This run uses the ASAP7 PDK with modified .lib files. The gates' delay, capacitance and power values were changed, so the results differ from those of the original ASAP7. The other PDK files (.lef, .gds, wire RC) are unchanged.

==> src/rtl/serial_add_controller.sv <==
// Bit-serial WIDTH-bit adder: one 1-bit add cell plus carry flop, LSB first, WIDTH cycles per operation.
// Optional subtract mode via macro SERIAL_ADD_SUB_EN (adds sub_in port, computes A + ~B + 1).
module serial_add_controller #(
    parameter int WIDTH = 8,
    parameter int CNT_W = $clog2(WIDTH + 1)
) (
    input  logic             clk_in,
    input  logic             rst_n_in,
    input  logic             start_in,
    input  logic [WIDTH-1:0] a_in,
    input  logic [WIDTH-1:0] b_in,
`ifdef SERIAL_ADD_SUB_EN
    input  logic             sub_in,
`endif
    output logic             busy_out,
    output logic             done_out,
    output logic [WIDTH-1:0] sum_out,
    output logic             carry_out
);

    typedef enum logic [1:0] {
        IDLE,
        RUN,
        DONE
    } state_t;

    state_t           state_q, state_d;
    logic [CNT_W-1:0] cnt_q, cnt_d;
    logic [WIDTH-1:0] a_q, a_d;
    logic [WIDTH-1:0] b_q, b_d;
    logic [WIDTH-1:0] sum_q, sum_d;
    logic             c_q, c_d;
    logic             carry_q, carry_d;
    logic             busy_q, busy_d;
    logic             done_q, done_d;

    logic             hs1_sum, hs1_carry;
    logic             s_bit, c_next;
    logic [WIDTH-1:0] a_shift;
    logic             load_sub;

`ifdef SERIAL_ADD_SUB_EN
    assign load_sub = sub_in;
`else
    assign load_sub = 1'b0;
`endif

    // The A register doubles as the result register: each sum bit enters
    // at the MSB end as the consumed operand bit leaves the LSB end, so after
    // WIDTH shifts it holds the complete sum.
    generate
        if (WIDTH > 1) begin : g_shift_wide
            assign a_shift = {s_bit, a_q[WIDTH-1:1]};
        end else begin : g_shift_one
            assign a_shift = s_bit;
        end
    endgenerate

    always_comb begin
        hs1_sum   = a_q[0] ^ b_q[0];
        hs1_carry = a_q[0] & b_q[0];
        s_bit     = hs1_sum ^ c_q;
        c_next    = hs1_carry | (hs1_sum & c_q);

        state_d = state_q;
        cnt_d   = cnt_q;
        a_d     = a_q;
        b_d     = b_q;
        c_d     = c_q;
        sum_d   = sum_q;
        carry_d = carry_q;
        busy_d  = busy_q;
        done_d  = 1'b0;

        case (state_q)
            IDLE: begin
                if (start_in) begin
                    a_d     = a_in;
                    b_d     = load_sub ? ~b_in : b_in;
                    c_d     = load_sub;
                    cnt_d   = '0;
                    busy_d  = 1'b1;
                    state_d = RUN;
                end
            end
            RUN: begin
                a_d   = a_shift;
                b_d   = b_q >> 1;
                c_d   = c_next;
                cnt_d = cnt_q + 1'b1;
                // Outputs load on the final bit so they are valid throughout DONE.
                if (cnt_q == CNT_W'(WIDTH - 1)) begin
                    sum_d   = a_shift;
                    carry_d = c_next;
                    busy_d  = 1'b0;
                    done_d  = 1'b1;
                    state_d = DONE;
                end
            end
            DONE: begin
                state_d = IDLE;
            end
            default: begin
                busy_d  = 1'b0;
                state_d = IDLE;
            end
        endcase
    end

    always_ff @(posedge clk_in or negedge rst_n_in) begin
        if (!rst_n_in) begin
            state_q <= IDLE;
            cnt_q   <= '0;
            a_q     <= '0;
            b_q     <= '0;
            c_q     <= 1'b0;
            sum_q   <= '0;
            carry_q <= 1'b0;
            busy_q  <= 1'b0;
            done_q  <= 1'b0;
        end else begin
            state_q <= state_d;
            cnt_q   <= cnt_d;
            a_q     <= a_d;
            b_q     <= b_d;
            c_q     <= c_d;
            sum_q   <= sum_d;
            carry_q <= carry_d;
            busy_q  <= busy_d;
            done_q  <= done_d;
        end
    end

    assign busy_out  = busy_q;
    assign done_out  = done_q;
    assign sum_out   = sum_q;
    assign carry_out = carry_q;

endmodule
==> config.mk <==
export PLATFORM = asap7
export DESIGN_NAME = serial_add_controller
export DESIGN_NICKNAME = d
export VERILOG_FILES = /design/src/rtl/serial_add_controller.sv
export SDC_FILE = /design/constraint.sdc
export NUM_CORES = 1
export LEC_CHECK = 0
export ABC_AREA = 1
export BUFFER_PORTS_ARGS = -buffer_cell BUFx3_ASAP7_75t_R
export CAP_MARGIN = 20
export CORE_ASPECT_RATIO = 0.75
export CORE_MARGIN = 1
export CORE_UTILIZATION = 53
export CORNER = TC
export CTS_BUF_LIST = BUFx4_ASAP7_75t_R
export CTS_CLUSTER_SIZE = 8
export DETAILED_ROUTE_END_ITERATION = 7
export HOLD_SLACK_MARGIN = 6.0
export PLACE_DENSITY = 0.82
export SLEW_MARGIN = 20
export SYNTH_ARGS = -nofsm -noshare
export SYNTH_HDL_FRONTEND = slang
export SYNTH_SLANG_ARGS = --single-unit
export TC_NLDM_LIB_FILES = /design/modified/asap7sc7p5t_AO_RVT_TT_nldm_211120.lib /design/modified/asap7sc7p5t_INVBUF_RVT_TT_nldm_220122.lib /design/modified/asap7sc7p5t_OA_RVT_TT_nldm_211120.lib /design/modified/asap7sc7p5t_SIMPLE_RVT_TT_nldm_211120.lib /design/modified/asap7sc7p5t_SEQ_RVT_TT_nldm_220123.lib
export TNS_END_PERCENT = 20
==> constraint.sdc <==
# times in ps, capacitances in fF
create_clock -name clk_in -period 190 [get_ports clk_in]
set_input_delay 28.5 -clock clk_in [delete_from_list [all_inputs] [get_ports clk_in]]
set_output_delay 28.5 -clock clk_in [all_outputs]
set_load 10 [all_outputs]
==> asap7_excerpts/config.mk <==
# Some lines of asap7/config.mk
# A value set with ?= is a default, which the design's own settings replace.
export DONT_USE_CELLS          = *x1p*_ASAP7* *xp*_ASAP7*
export DONT_USE_CELLS          += SDF* ICG*
export IO_PLACER_H             ?= M4
export IO_PLACER_V             ?= M5
export MIN_ROUTING_LAYER       ?= M2
export MIN_CLK_ROUTING_LAYER   ?= M4
export MAX_ROUTING_LAYER       ?= M7
==> asap7_excerpts/tech.lef <==
# Some lines of asap7/lef/asap7_tech_1x_201209.lef
LAYER M1
  TYPE ROUTING ;
  DIRECTION VERTICAL ;
  PITCH 0.036 ;
  WIDTH 0.018 ;
END M1
LAYER M2
  TYPE ROUTING ;
  DIRECTION HORIZONTAL ;
  WIDTH 0.018 ;
  PITCH 0.045 0.036 ;
END M2
LAYER M3
  TYPE ROUTING ;
  DIRECTION VERTICAL ;
  PITCH 0.036 ;
  WIDTH 0.018 ;
END M3
LAYER M4
  TYPE ROUTING ;
  DIRECTION HORIZONTAL ;
  PITCH 0.048 ;
  WIDTH 0.024 ;
END M4
LAYER M5
  TYPE ROUTING ;
  DIRECTION VERTICAL ;
  PITCH 0.048 ;
  WIDTH 0.024 ;
END M5
LAYER M6
  TYPE ROUTING ;
  DIRECTION HORIZONTAL ;
  PITCH 0.064 ;
  WIDTH 0.032 ;
END M6
LAYER M7
  TYPE ROUTING ;
  DIRECTION VERTICAL ;
  PITCH 0.064 ;
  WIDTH 0.032 ;
  TYPE ROUTING ;
  DIRECTION VERTICAL ;
END M7
# Some lines of asap7/lef/asap7sc7p5t_28_R_1x_220121a.lef
SITE asap7sc7p5t
  CLASS CORE ;
  SIZE 0.054 BY 0.270 ;
END asap7sc7p5t
==> asap7_excerpts/setRC.tcl <==
# Some lines of asap7/setRC.tcl
# kohm/um and fF/um, for estimates until the routed wires are extracted.
set_layer_rc -layer M2 -resistance 4.62311E-02 -capacitance 1.84542E-01
set_layer_rc -layer M3 -resistance 3.63251E-02 -capacitance 1.53955E-01
set_layer_rc -layer M4 -resistance 2.03083E-02 -capacitance 1.89434E-01
set_layer_rc -layer M5 -resistance 1.93005E-02 -capacitance 1.71593E-01
set_layer_rc -layer M6 -resistance 1.18619E-02 -capacitance 1.76146E-01
set_layer_rc -layer M7 -resistance 1.25311E-02 -capacitance 1.47030E-01
set_wire_rc -signal -resistance 3.23151E-02 -capacitance 1.73323E-01
set_wire_rc -clock -resistance 5.13971E-02 -capacitance 1.44549E-01
==> asap7_excerpts/modified/cells.lib <==
/* modified .lib (not the original values) */
/* Excerpt of the modified library that the flow read. It holds, for a selection of cell families,
   the type with the most total area after synthesis (run 1). Some cells of the worst setup path
   after layout (run 1) are included. Some of that path's arcs have their delay table, with only the
   index points near the path's slews and loads. Further tables are examples, with their first few
   index points only. All files have the units and conditions of the first. Other cells, attributes
   and tables are omitted. */
/* /design/modified/asap7sc7p5t_AO_RVT_TT_nldm_211120.lib (modified) */
library (asap7sc7p5t_AO_RVT_TT_nldm_211120) {
  delay_model : table_lookup;
  capacitive_load_unit (1,ff);
  leakage_power_unit : "1pW";
  time_unit : "1ps";
  voltage_unit : "1V";
  nom_voltage : 0.7;
  lu_table_template (delay_template_7x7_x1) {
    variable_1 : input_net_transition;
    variable_2 : total_output_net_capacitance;
  }
  power_lut_template (power_template_7x7_x1) {
    variable_1 : input_transition_time;
    variable_2 : total_output_net_capacitance;
  }
  cell (AOI22x1_ASAP7_75t_R) {
    area : 0.1458;
    leakage_power () {
      value : 197.503;
    }
    pin (Y) {
      direction : output;
      function : "(!A1 * !B1) + (!A1 * !B2) + (!A2 * !B1) + (!A2 * !B2)";
      timing () {
        related_pin : "A1";
        timing_sense : negative_unate;
        timing_type : combinational;
        cell_rise (delay_template_7x7_x1) {
          index_1 ("5, 10, 20");
          index_2 ("0.72, 1.44");
          values ( \
            "11.1972, 13.9067", \
            "12.6591, 15.3027", \
            "15.7615, 18.424" \
          );
        }
      }
      internal_power () {
        related_pin : "B2";
        when : "(!A1 * !A2 * B1)";
        rise_power (power_template_7x7_x1) {
          index_1 ("5, 10");
          index_2 ("0.72, 1.44, 2.88");
          values ( \
            "0.522469, 0.527399, 0.531822", \
            "0.512416, 0.518516, 0.524934" \
          );
        }
      }
    }
    pin (A1) {
      direction : input;
      capacitance : 1.08196;
    }
    pin (A2) {
      direction : input;
      capacitance : 1.21752;
    }
    pin (B1) {
      direction : input;
      capacitance : 0.98723;
    }
    pin (B2) {
      direction : input;
      capacitance : 1.13256;
    }
  }
}
/* /design/modified/asap7sc7p5t_INVBUF_RVT_TT_nldm_220122.lib (modified) */
library (asap7sc7p5t_INVBUF_RVT_TT_nldm_211120) {
  lu_table_template (delay_template_7x7_x1) {
    variable_1 : input_net_transition;
    variable_2 : total_output_net_capacitance;
  }
  cell (BUFx12f_ASAP7_75t_R) {
    area : 0.26244;
    leakage_power () {
      value : 826.73;
    }
    pin (Y) {
      direction : output;
      function : "A";
    }
    pin (A) {
      direction : input;
      capacitance : 2.27259;
    }
  }
  cell (BUFx6f_ASAP7_75t_R) {
    area : 0.1458;
    pin (Y) {
      direction : output;
      function : "A";
      timing () {
        related_pin : "A";
        timing_sense : positive_unate;
        timing_type : combinational;
        cell_fall (delay_template_7x7_x1) {
          index_1 ("10, 20, 40, 80");
          index_2 ("5.76, 11.52");
          values ( \
            "18.9394, 22.5184", \
            "22.305, 25.8844", \
            "28.1222, 31.8259", \
            "36.2076, 40.066" \
          );
        }
      }
    }
    pin (A) {
      direction : input;
      capacitance : 1.16678;
    }
  }
  cell (INVx1_ASAP7_75t_R) {
    area : 0.04374;
    leakage_power () {
      value : 30.6953;
    }
    pin (Y) {
      direction : output;
      function : "!A";
    }
    pin (A) {
      direction : input;
      capacitance : 0.607529;
    }
  }
  cell (INVx4_ASAP7_75t_R) {
    area : 0.08748;
    pin (Y) {
      direction : output;
      function : "!A";
      timing () {
        related_pin : "A";
        timing_sense : negative_unate;
        timing_type : combinational;
        cell_rise (delay_template_7x7_x1) {
          index_1 ("20, 40, 80");
          index_2 ("2.88, 5.76");
          values ( \
            "9.91602, 13.3051", \
            "13.318, 17.9838", \
            "17.9183, 24.3128" \
          );
        }
      }
    }
    pin (A) {
      direction : input;
      capacitance : 2.28972;
    }
  }
}
/* /design/modified/asap7sc7p5t_OA_RVT_TT_nldm_211120.lib (modified) */
library (asap7sc7p5t_OA_RVT_TT_nldm_211120) {
  lu_table_template (delay_template_7x7_x1) {
    variable_1 : input_net_transition;
    variable_2 : total_output_net_capacitance;
  }
  cell (OAI21x1_ASAP7_75t_R) {
    area : 0.11664;
    leakage_power () {
      value : 106.465;
    }
    pin (Y) {
      direction : output;
      function : "(!A1 * !A2) + (!B)";
      timing () {
        related_pin : "A1";
        timing_sense : negative_unate;
        timing_type : combinational;
        cell_rise (delay_template_7x7_x1) {
          index_1 ("5, 10");
          index_2 ("0.72, 1.44");
          values ( \
            "11.8813, 15.1586", \
            "13.6259, 16.936" \
          );
        }
      }
    }
    pin (A1) {
      direction : input;
      capacitance : 1.27926;
    }
    pin (A2) {
      direction : input;
      capacitance : 1.09537;
    }
    pin (B) {
      direction : input;
      capacitance : 1.43829;
    }
  }
}
/* /design/modified/asap7sc7p5t_SIMPLE_RVT_TT_nldm_211120.lib (modified) */
library (asap7sc7p5t_SIMPLE_RVT_TT_nldm_211120) {
  lu_table_template (delay_template_7x7_x1) {
    variable_1 : input_net_transition;
    variable_2 : total_output_net_capacitance;
  }
  power_lut_template (power_template_7x7_x1) {
    variable_1 : input_transition_time;
    variable_2 : total_output_net_capacitance;
  }
  cell (AND2x2_ASAP7_75t_R) {
    area : 0.08748;
    leakage_power () {
      value : 146.79;
    }
    pin (Y) {
      direction : output;
      function : "(A * B)";
      timing () {
        related_pin : "A";
        timing_sense : positive_unate;
        timing_type : combinational;
        cell_rise (delay_template_7x7_x1) {
          index_1 ("5, 10");
          index_2 ("1.44, 2.88, 5.76");
          values ( \
            "18.4443, 21.8454, 27.7545", \
            "19.594, 22.9849, 28.9167" \
          );
        }
      }
    }
    pin (A) {
      direction : input;
      capacitance : 0.531659;
    }
    pin (B) {
      direction : input;
      capacitance : 0.578954;
    }
  }
  cell (FAx1_ASAP7_75t_R) {
    area : 0.20412;
    leakage_power () {
      value : 135.801;
    }
    pin (CON) {
      direction : output;
      function : "(!A * !B) + (!A * !CI) + (!B * !CI)";
      timing () {
        related_pin : "A";
        timing_sense : negative_unate;
        timing_type : combinational;
        cell_rise (delay_template_7x7_x1) {
          index_1 ("5, 10, 20");
          index_2 ("0.72, 1.44");
          values ( \
            "17.4864, 22.6159", \
            "18.9429, 24.1214", \
            "21.5492, 26.7213" \
          );
        }
      }
    }
    pin (SN) {
      direction : output;
      function : "(A * B * !CI) + (A * !B * CI) + (!A * B * CI) + (!A * !B * !CI)";
    }
    pin (A) {
      direction : input;
      capacitance : 1.35195;
    }
    pin (B) {
      direction : input;
      capacitance : 1.47757;
    }
    pin (CI) {
      direction : input;
      capacitance : 1.1059;
    }
  }
  cell (NAND2x1_ASAP7_75t_R) {
    area : 0.08748;
    leakage_power () {
      value : 72.9884;
    }
    pin (Y) {
      direction : output;
      function : "(!A) + (!B)";
      timing () {
        related_pin : "B";
        timing_sense : negative_unate;
        timing_type : combinational;
        cell_rise (delay_template_7x7_x1) {
          index_1 ("10, 20, 40");
          index_2 ("0.72, 1.44, 2.88");
          values ( \
            "8.23122, 10.6666, 15.4243", \
            "10.7798, 13.5917, 18.3477", \
            "14.3985, 18.235, 24.2078" \
          );
        }
      }
      internal_power () {
        related_pin : "B";
        rise_power (power_template_7x7_x1) {
          index_1 ("5, 10");
          index_2 ("0.72, 1.44");
          values ( \
            "0.149299, 0.155238", \
            "0.143426, 0.148079" \
          );
        }
      }
    }
    pin (A) {
      direction : input;
      capacitance : 0.960478;
    }
    pin (B) {
      direction : input;
      capacitance : 0.960621;
    }
  }
  cell (NOR2x1_ASAP7_75t_R) {
    area : 0.08748;
    leakage_power () {
      value : 54.1614;
    }
    pin (Y) {
      direction : output;
      function : "(!A * !B)";
      timing () {
        related_pin : "A";
        timing_sense : negative_unate;
        timing_type : combinational;
        cell_rise (delay_template_7x7_x1) {
          index_1 ("5, 10, 20");
          index_2 ("0.72, 1.44, 2.88");
          values ( \
            "12.6298, 16.4477, 23.9691", \
            "14.6759, 18.524, 26.0845", \
            "17.9245, 22.2065, 29.8076" \
          );
        }
      }
    }
    pin (A) {
      direction : input;
      capacitance : 0.841142;
    }
    pin (B) {
      direction : input;
      capacitance : 0.854431;
    }
  }
  cell (OR3x1_ASAP7_75t_R) {
    area : 0.08748;
    leakage_power () {
      value : 62.2355;
    }
    pin (Y) {
      direction : output;
      function : "(A) + (B) + (C)";
    }
    pin (A) {
      direction : input;
      capacitance : 0.455462;
    }
    pin (B) {
      direction : input;
      capacitance : 0.425858;
    }
    pin (C) {
      direction : input;
      capacitance : 0.426078;
    }
  }
  cell (OR4x1_ASAP7_75t_R) {
    area : 0.10206;
    pin (Y) {
      direction : output;
      function : "(A) + (B) + (C) + (D)";
      timing () {
        related_pin : "B";
        timing_sense : positive_unate;
        timing_type : combinational;
        cell_fall (delay_template_7x7_x1) {
          index_1 ("10, 20");
          index_2 ("0.72, 1.44, 2.88");
          values ( \
            "31.4661, 35.0963, 40.9659", \
            "33.4073, 37.0277, 42.8968" \
          );
        }
      }
    }
    pin (A) {
      direction : input;
      capacitance : 0.459055;
    }
    pin (B) {
      direction : input;
      capacitance : 0.424928;
    }
    pin (C) {
      direction : input;
      capacitance : 0.421788;
    }
    pin (D) {
      direction : input;
      capacitance : 0.436769;
    }
  }
  cell (TIEHIx1_ASAP7_75t_R) {
    area : 0.04374;
    leakage_power () {
      value : 0.89437;
    }
    pin (H) {
      direction : output;
      function : "1";
    }
  }
}
/* /design/modified/asap7sc7p5t_SEQ_RVT_TT_nldm_220123.lib (modified) */
library (asap7sc7p5t_SEQ_RVT_TT_nldm_220123) {
  lu_table_template (delay_template_7x7) {
    variable_1 : input_net_transition;
    variable_2 : total_output_net_capacitance;
  }
  power_lut_template (passive_power_template_7x1) {
    variable_1 : input_transition_time;
  }
  cell (DFFASRHQNx1_ASAP7_75t_R) {
    area : 0.37908;
    leakage_power () {
      value : 259.7;
    }
    pin (QN) {
      direction : output;
      function : "IQN";
      timing () {
        related_pin : "CLK";
        timing_sense : non_unate;
        timing_type : rising_edge;
        cell_fall (delay_template_7x7) {
          index_1 ("5, 10, 20");
          index_2 ("1.44, 2.88, 5.76, 11.52");
          values ( \
            "57.5517, 66.5439, 79.8388, 101.237", \
            "59.2593, 68.2559, 81.5508, 102.954", \
            "62.5847, 71.5831, 84.8803, 106.285" \
          );
        }
      }
    }
    pin (CLK) {
      direction : input;
      capacitance : 0.36569;
      internal_power () {
        when : "(!D * !RESETN * !SETN * !QN)";
        rise_power (passive_power_template_7x1) {
          index_1 ("5, 10, 20");
          values ( \
            "0.20026, 0.198081, 0.194421" \
          );
        }
      }
    }
    pin (D) {
      direction : input;
      capacitance : 0.443726;
    }
    pin (RESETN) {
      direction : input;
      capacitance : 0.584434;
    }
    pin (SETN) {
      direction : input;
      capacitance : 0.852766;
    }
    ff (IQN,IQNN) {
      clear : "!SETN";
      clocked_on : "CLK";
      next_state : "!D";
      preset : "!RESETN";
    }
  }
}
Results with the modified .lib:
======== Cells and area after synthesis (run 1), for the excerpt's cell types ========
cells by type
  cell type                      count  area (µm²)
  DFFASRHQNx1                    34     12.889
  NAND2x1                        35     3.062
  AOI22x1                        14     2.041
  OAI21x1                        16     1.866
  OR3x1                          16     1.400
  INVx1                          22     0.962
  OR4x1                          9      0.919
  BUFx12f                        2      0.525
  BUFx6f                         3      0.437
  FAx1                           1      0.204
  NOR2x1                         2      0.175
  AND2x2                         1      0.087
  INVx4                          1      0.087
  TIEHIx1                        1      0.044
  types not in the excerpt (11)  23     2.391
  all cells                      180    27.090

======== Slew, load and delay along the final worst setup path (run 1) ========
Loads are pin plus wire capacitance. Wire resistance can move a delay away from a plain table lookup.
launch
  kind .................................... reg-to-reg
  clock arrival at the launching flip-flop .. 49.0 ps
arcs
  cell type    pins     edge in and out  input wire delay (ps)  input transition (ps)  output load (fF)  arc delay (ps)
  DFFASRHQNx1  CLK->QN  rise->fall       0.0                    16.9                   3.14              71.6
  INVx4        A->Y     fall->rise       0.3                    40.1                   2.84              13.2
  NAND2x2      A->Y     rise->fall       0.3                    14.9                   11.64             19.6
  BUFx6f       A->Y     fall->fall       0.7                    38.3                   8.58              28.5
  OR4x1        B->Y     fall->fall       1.1                    16.6                   1.30              35.6
  NAND2x1      B->Y     fall->rise       0.2                    16.3                   0.63              9.5
end of the path
  data arrival time ....................... 229.7 ps
  data required time ...................... 222.5 ps
  path slack .............................. -7.2 ps

Results with the modified .lib:
==> results of run 1 <==
## worst max-delay path, delay by kind of cell (launching register included)
kind / cells / cell delay (ps)
DFF: 1 / 72
and+or+nand+nor: 3 / 65
buffers and inverters: 2 / 42
## logic make-up (layout without fill, tap and decap cells)
logic type      Yosys count  after routing
fa+ha+maj                 1              1
other cells               1             34
compound gates           37             37
simple gates             70             70
flops                    34             34
buf+inv                  37            107
## sequential cells by signal (all words and copies together) (netlist names)
signal	flops
carry_out	1
busy_out	1
b_q	8
state_q	2
sum_out	8
a_q	8
done_out	1
cnt_q	4
c_q	1
## worst paths after layout
kind	startpoint	endpoint	slack (ps)	depth (start not counted)
setup / recovery	state_q[0]	sum_out[0]	-7	5
hold / removal	a_in[2]	a_q[2]	10	5
setup reg to reg	state_q[0]	sum_out[0]	-7	5
hold reg to reg	b_q[5]	b_q[5]	57	1
max in group asynchronous	rst_n_in	a_q[5]	136	3
min in group asynchronous	rst_n_in	b_q[6]	20	3
## layout by cell type, fill, tap and decap left out, drive strengths merged
| cell | synthesis | layout |
|---|---|---|
| BUF | 10 | 79 |
| NAND2 | 40 | 40 |
| DFFASRHQN | 34 | 34 |
| TIEHI | 1 | 34 |
| INV | 27 | 28 |
| OR3 | 16 | 16 |
| OAI21 | 16 | 16 |
| AOI22 | 14 | 14 |
| OR4 | 9 | 9 |
| NOR2 | 2 | 2 |
| AOI21 | 2 | 2 |
| OA21 | 2 | 2 |
| AO21 | 2 | 2 |
| OAI22 | 1 | 1 |
| OR2 | 1 | 1 |
| NAND3 | 1 | 1 |
| AND2 | 1 | 1 |
| FA | 1 | 1 |
## layout make-up
cell class	instances	area, um2
Tap cell	44	1.28
Inverter	27	1.40
Clock buffer	5	0.510
Timing Repair Buffer	74	7.01
Tie cell	34	1.49
Sequential cell	34	12.9
Clock inverter	1	0.0437
Multi-Input combinational cell	108	11.5
Fill cell	239	12.6
## report_power, final
group	internal (mW)	switching (mW)
Clock	0.0330	0.0570
Sequential	0.256	0.0623
Combinational	0.266	0.456
Total	0.555	0.575
## metal layers
metal	up-vias	GRT usage [%]
M1	758	-
M2	1043	18.4
M3	126	14.2
M4	22	3.53
M5	0	3.00
M6	0	0.398
M7	-	0
## repair_timing
item / 4_1_cts / 5_1_grt
cloned: 1 / 0
endpoints found under the setup margin: 26 / 30
pin swaps: 11 / 2
gates resized for setup: 2 / 2
setup buffers: 1 / 0
hold endpoints to repair: 49 / 0
hold buffers: 17 / 0
## through the flow
| step | std cells | setup slack [ps] | TNS, ps |
|---|---|---|---|
| global route | 327 | -11.2 | -242 |
| finish | 327 | -7.18 | -129 |
| global placement | 302 | -6.70 | -97.8 |
| detailed placement | 302 | -13.1 | -174 |
| CTS | 327 | -6.06 | -86.9 |
| floorplan | 213 | -16.0 | -342 |
==> reports/results.ini, run 1 <==
[drt]
drc=0
wl_m3_um=229
first_pass_iters=3
drtIter0Drc=57
m4_length_um=55
highest_layer=M5
num_vias=1949
m2Wirelength_um=193
routed_wirelength_um=500
avgRoutedWirePerCell_um=1.53
ant_nets=0
viasPerCell=5.96

[global_routing]
grt_usage_pct=7.92
grt_max_degree=35
first_global_vias=1876
grt_overflow=0
grt_pass1_wl_um=828

[logic_synthesis]
async_reset_ff_share_pct=100
synthFlopType=DFFASRHQNx1
synth-simple-area-share_pct=24.4
synth_area_um2=27.1
synthAdderAreaFrac_pct=0.753
synth_comb_area_leader=simple AND/OR/NAND/NOR gates
yosys-top-cells-area=DFFASRHQNx1 48%, NAND2x1 11%, AOI22x1 7.5%, OAI21x1 6.9%, OR3x1 5.2%
syn_area_per_cell_um2=0.151
synth_top_area_share_pct=47.6
yosysWarnings=1
synth-seq-cells=34
yosysUniqueCellTypes=25
synth_common_cells=35 x NAND2x1, 34 x DFFASRHQNx1, 22 x INVx1
yosysSeqAreaShare_pct=47.6
synth_compound_area_share_pct=17.2
synth_most_common_cell=NAND2x1
synth_cells=180
yosysTopAreaCell=DFFASRHQNx1
synth-xor-area-share_pct=0

[layout]
nets=304
final_core_util_pct=74.2
area_delta_synth_final_pct=33.5
fin_area_um2=36.2
drive_gt1_share_pct=33.2
antenna_cells=0

[floorplanning]
die_area_um2=84.0
start_util_pct=55.6
coreArea_um2=48.8
die_h_um=8.19
io_pins=30
fp.dieW_um=10.3
row_count=22

[timing]
timing_hold_violations_final=0
fmax_mhz=5070
max-slew-margin-rel_pct=60.2
finalSetupViolations=28
rsz0062_at_grt=true
fin_skew_ps=2.16
tightest_slew_ps=127
whs_ps=9.55
finalWorstSetupSlack_ps=-7.18
final-max-slew-violation-count=0
min_period_over_period_pct=104
period_needed_ps=197

[clock_network]
cts_inserted_buffers=5
numClockSinks=34
clk_latency_ps=50
cts_root_buf=BUFx4
htreeDepth=2
clkTransAtPathRegs_ps=18
cts_buffer_depth=2
cts_tree=done

[worst_setup_path]
crit_slowest_cell=DFFASRHQNx1
critPathLaunchType=register
crit_chain=INVx4 > NAND2x2 > BUFx6f > OR4x1 > NAND2x1
crit_path_end_kind=register
cp_max_fo=8
worst-setup-path-type=register to register
arrival_ps=230
cpPeakStageDelay_ps=72
required_ps=223

[min_path]
worst_hold_path_type=input port to register

[job]
maxCapViolCount=0

[power]
power_mw=1.13
power_density_nw_per_um2=31200
peakVddDrop_mv=11.4
leakagePower_nw=23.3

[outcome]
violations=negative setup slack
outcome=complete, but fails checks

[placed_design]
portBuffers=29
dp_hpwl_um=365
gp_congestion=0.500
place_area_um2=34.1

Power figures use the tool's default switching activity.
==> run 2, diff against run 1 <==
- CORE_UTILIZATION: 53 -> 35
- PLACE_DENSITY: 0.82 -> 0.6
- RECOVER_POWER: not set -> 25
Results with the modified .lib:
==> run 2 against run 1 <==
Effect of this change:
- critical endpoint is now carry_out
- sequential power about the same
- cell count increased by 4.0%
- critical path depth unchanged
- clock power increased by 12%
- worst setup slack better by 1.2 ps
- total power increased by 1.8%
- highest routed layer unchanged
- routed wire length rose by 12%
- first-iteration DRC count shrank 14%
- the run still ends with negative setup slack unresolved
- hold slack lost 0.16 ps
- largest cell class unchanged
==> reports/results.ini, run 2 (synthesis gave the netlist of run 1 again) <==
[outcome]
outcome=complete, but fails checks
violations=negative setup slack

[power]
power_density_nw_per_um2=31300  ; +0.27%
p_int_mw=0.565  ; +1.6%
clkPwrFrac_pct=8.8  ; +0.8 points
switching_share_pct=50.9  ; +0.079 points
leakagePower_nw=23.3  ; +0.25%
power_mw=1.15  ; +1.8%
power_frac_comb_pct=63.7  ; -0.2 points
netSwitchingPower_mw=0.586  ; +2.0%
peakVddDrop_mv=9.40  ; -18%
pwr-share-seq_pct=27.5  ; -0.7 points

[drt]
ant_nets=0  ; unchanged
num_vias=2004  ; +2.8%
first_pass_iters=2  ; -1
avgRoutedWirePerCell_um=1.65  ; +7.9%
drtIter0Drc=49  ; -14%
drc=0  ; unchanged
routed_wirelength_um=561  ; +12%
viasPerCell=5.89  ; -1.1%

[placed_design]
dp_hpwl_um=397  ; +8.9%
placedCellCount=312  ; +3.3%
portBuffers=29  ; unchanged
gp_congestion=0.510  ; +2.1%
place_ws_ps=-7.41  ; +5.65 ps

[timing]
fmax_mhz=5100  ; +0.60%
final-max-slew-violation-count=0  ; unchanged
finalSetupViolations=20  ; -29%
fin_skew_ps=2.99  ; +0.822 ps
min_period_over_period_pct=103  ; -0.62 points
rsz0062_at_grt=true
period_needed_ps=196  ; -1.18 ps
timing_hold_violations_final=0  ; unchanged
max-slew-margin-rel_pct=59.1  ; -1.1 points
tightest_slew_ps=131  ; +3.47 ps
finalWorstSetupSlack_ps=-6.00  ; +1.18 ps

[layout]
drive_gt1_share_pct=33.9  ; +0.70 points
fin_cells=340  ; +4.0%
layout_common_cells=45 x BUFx3, 35 x NAND2x1, 34 x DFFASRHQNx1, 34 x TIEHIx1, 23 x INVx1
antenna_cells=0  ; unchanged
final_core_util_pct=49.9  ; -24 points
area_delta_synth_final_pct=35.6
nets=305  ; +0.33%
final_common_cell=BUFx3

[floorplanning]
fp.dieW_um=12.2  ; +19%
start_util_pct=36.8  ; -19 points
coreArea_um2=73.6  ; +51%
die_h_um=9.62  ; +17%
row_count=27  ; +23%
io_pins=30  ; unchanged
die_area_um2=117  ; +39%

[clock_network]
numClockSinks=34  ; unchanged
htreeDepth=2  ; unchanged
clkTransAtPathRegs_ps=18  ; about the same
cts_buffer_depth=2  ; unchanged
clk_latency_ps=51  ; about the same
cts_inserted_buffers=5  ; unchanged
cts_root_buf=BUFx4
cts_tree=done

[worst_setup_path]
critPathLaunchType=register
r2r_end=carry_out
worst-setup-path-type=register to register
required_ps=224  ; about the same
arrival_ps=230  ; about the same
crit_path_end_kind=register
r2r_slack_ps=-6  ; about the same
cp_max_fo=14  ; +6
worst_r2r_path_depth=5  ; unchanged
r2r-start=state_q[0]

[global_routing]
grt_usage_pct=6.20  ; -1.7 points
top_usage_layer=M2
grt_overflow=0  ; unchanged
m3_usage_pct=11.9  ; -2.2 points
first_global_vias=1927  ; +2.7%
grt_pass1_wl_um=909  ; +9.8%
m2_usage_pct=14.4  ; -4.1 points
grtUsagem4_pct=2.38  ; -1.1 points
grt_max_degree=35  ; unchanged

[min_path]
min_from=a_in[2]
holdPathEnd=a_q[2]
holdPathStages=5  ; unchanged
worst_hold_path_type=input port to register

[job]
maxCapViolCount=0  ; unchanged

run 2: changes by cell type in the layout (fill, tap and decap cells not counted), sizes merged:
cell,delta
NAND2,+1
INV,+1
BUF,+1
run 2: worst max-delay path by stage:
stage | from | to | slack, ps | depth (start not counted)
floorplan | state_q[0] | carry_out | -16 | 8
global placement | state_q[0] | b_q[5] | -4 | 5
detailed placement | state_q[0] | a_q[0] | -7 | 5
CTS | state_q[0] | sum_out[5] | -5 | 5
global route | state_q[0] | carry_out | -10 | 5
finish | state_q[0] | carry_out | -6 | 5
run 2: final cells by class:
cell class	count	area, um2
clock buffers	6	0.612
clock inverters	2	0.102
fillers	400	36.9
inverters	27	1.40
multi-input cells	109	11.7
flip-flops and latches	34	12.9
well taps	54	1.57
tie cells	34	1.49
repair buffers	74	6.97
run 2: layer usage:
layer	share of wire, %	wire length, um
M4	9.1	51
M6	0	0
M5	2.7	15
M2	42	237
M7	0	0
M3	46	257
run 2: repair_timing:
item / 4_1_cts / 5_1_grt
pin swaps: 5 / 14
setup endpoints to repair: 22 / 27
endpoints found under the hold margin: 49 / 0
gates cloned: 1 / 1
setup buffers: 0 / 1
resized for setup: 5 / 2
hold buffers: 17 / 0
run 2: worst max-delay path, stage by stage (launching register included):
cell and delay, ps:
DFFASRHQNx1 71, INVx4 13, NAND2x2 20, BUFx12f 29
OR4x1 34, NAND2x1 9
run 2: through the flow:
| stage | area (um2) | hold WS (ps) | TNS, ps |
|---|---|---|---|
| after CTS | 36.5 | 8.47 | -35.5 |
| after global placement | 34.2 | 40.4 | -38.8 |
| after detailed placement | 34.2 | 41.5 | -72.2 |
| final | 36.7 | 9.40 | -34.5 |
| after global routing | 36.7 | 10.1 | -176 |
| after floorplan | 28.9 | 7.55 | -342 |
run 2: power by group through the flow:
| stage | combinational [mW] | sequential, mW | clock, mW |
|---|---|---|---|
| final | 0.733 | 0.317 | 0.101 |
| after global routing | 0.769 | 0.323 | 0.109 |
| after CTS | 0.728 | 0.318 | 0.105 |
| after detailed placement | 0.706 | 0.321 | 0 |
| after global placement | 0.703 | 0.321 | 0 |
| after floorplan | 0.577 | 0.318 | 0 |
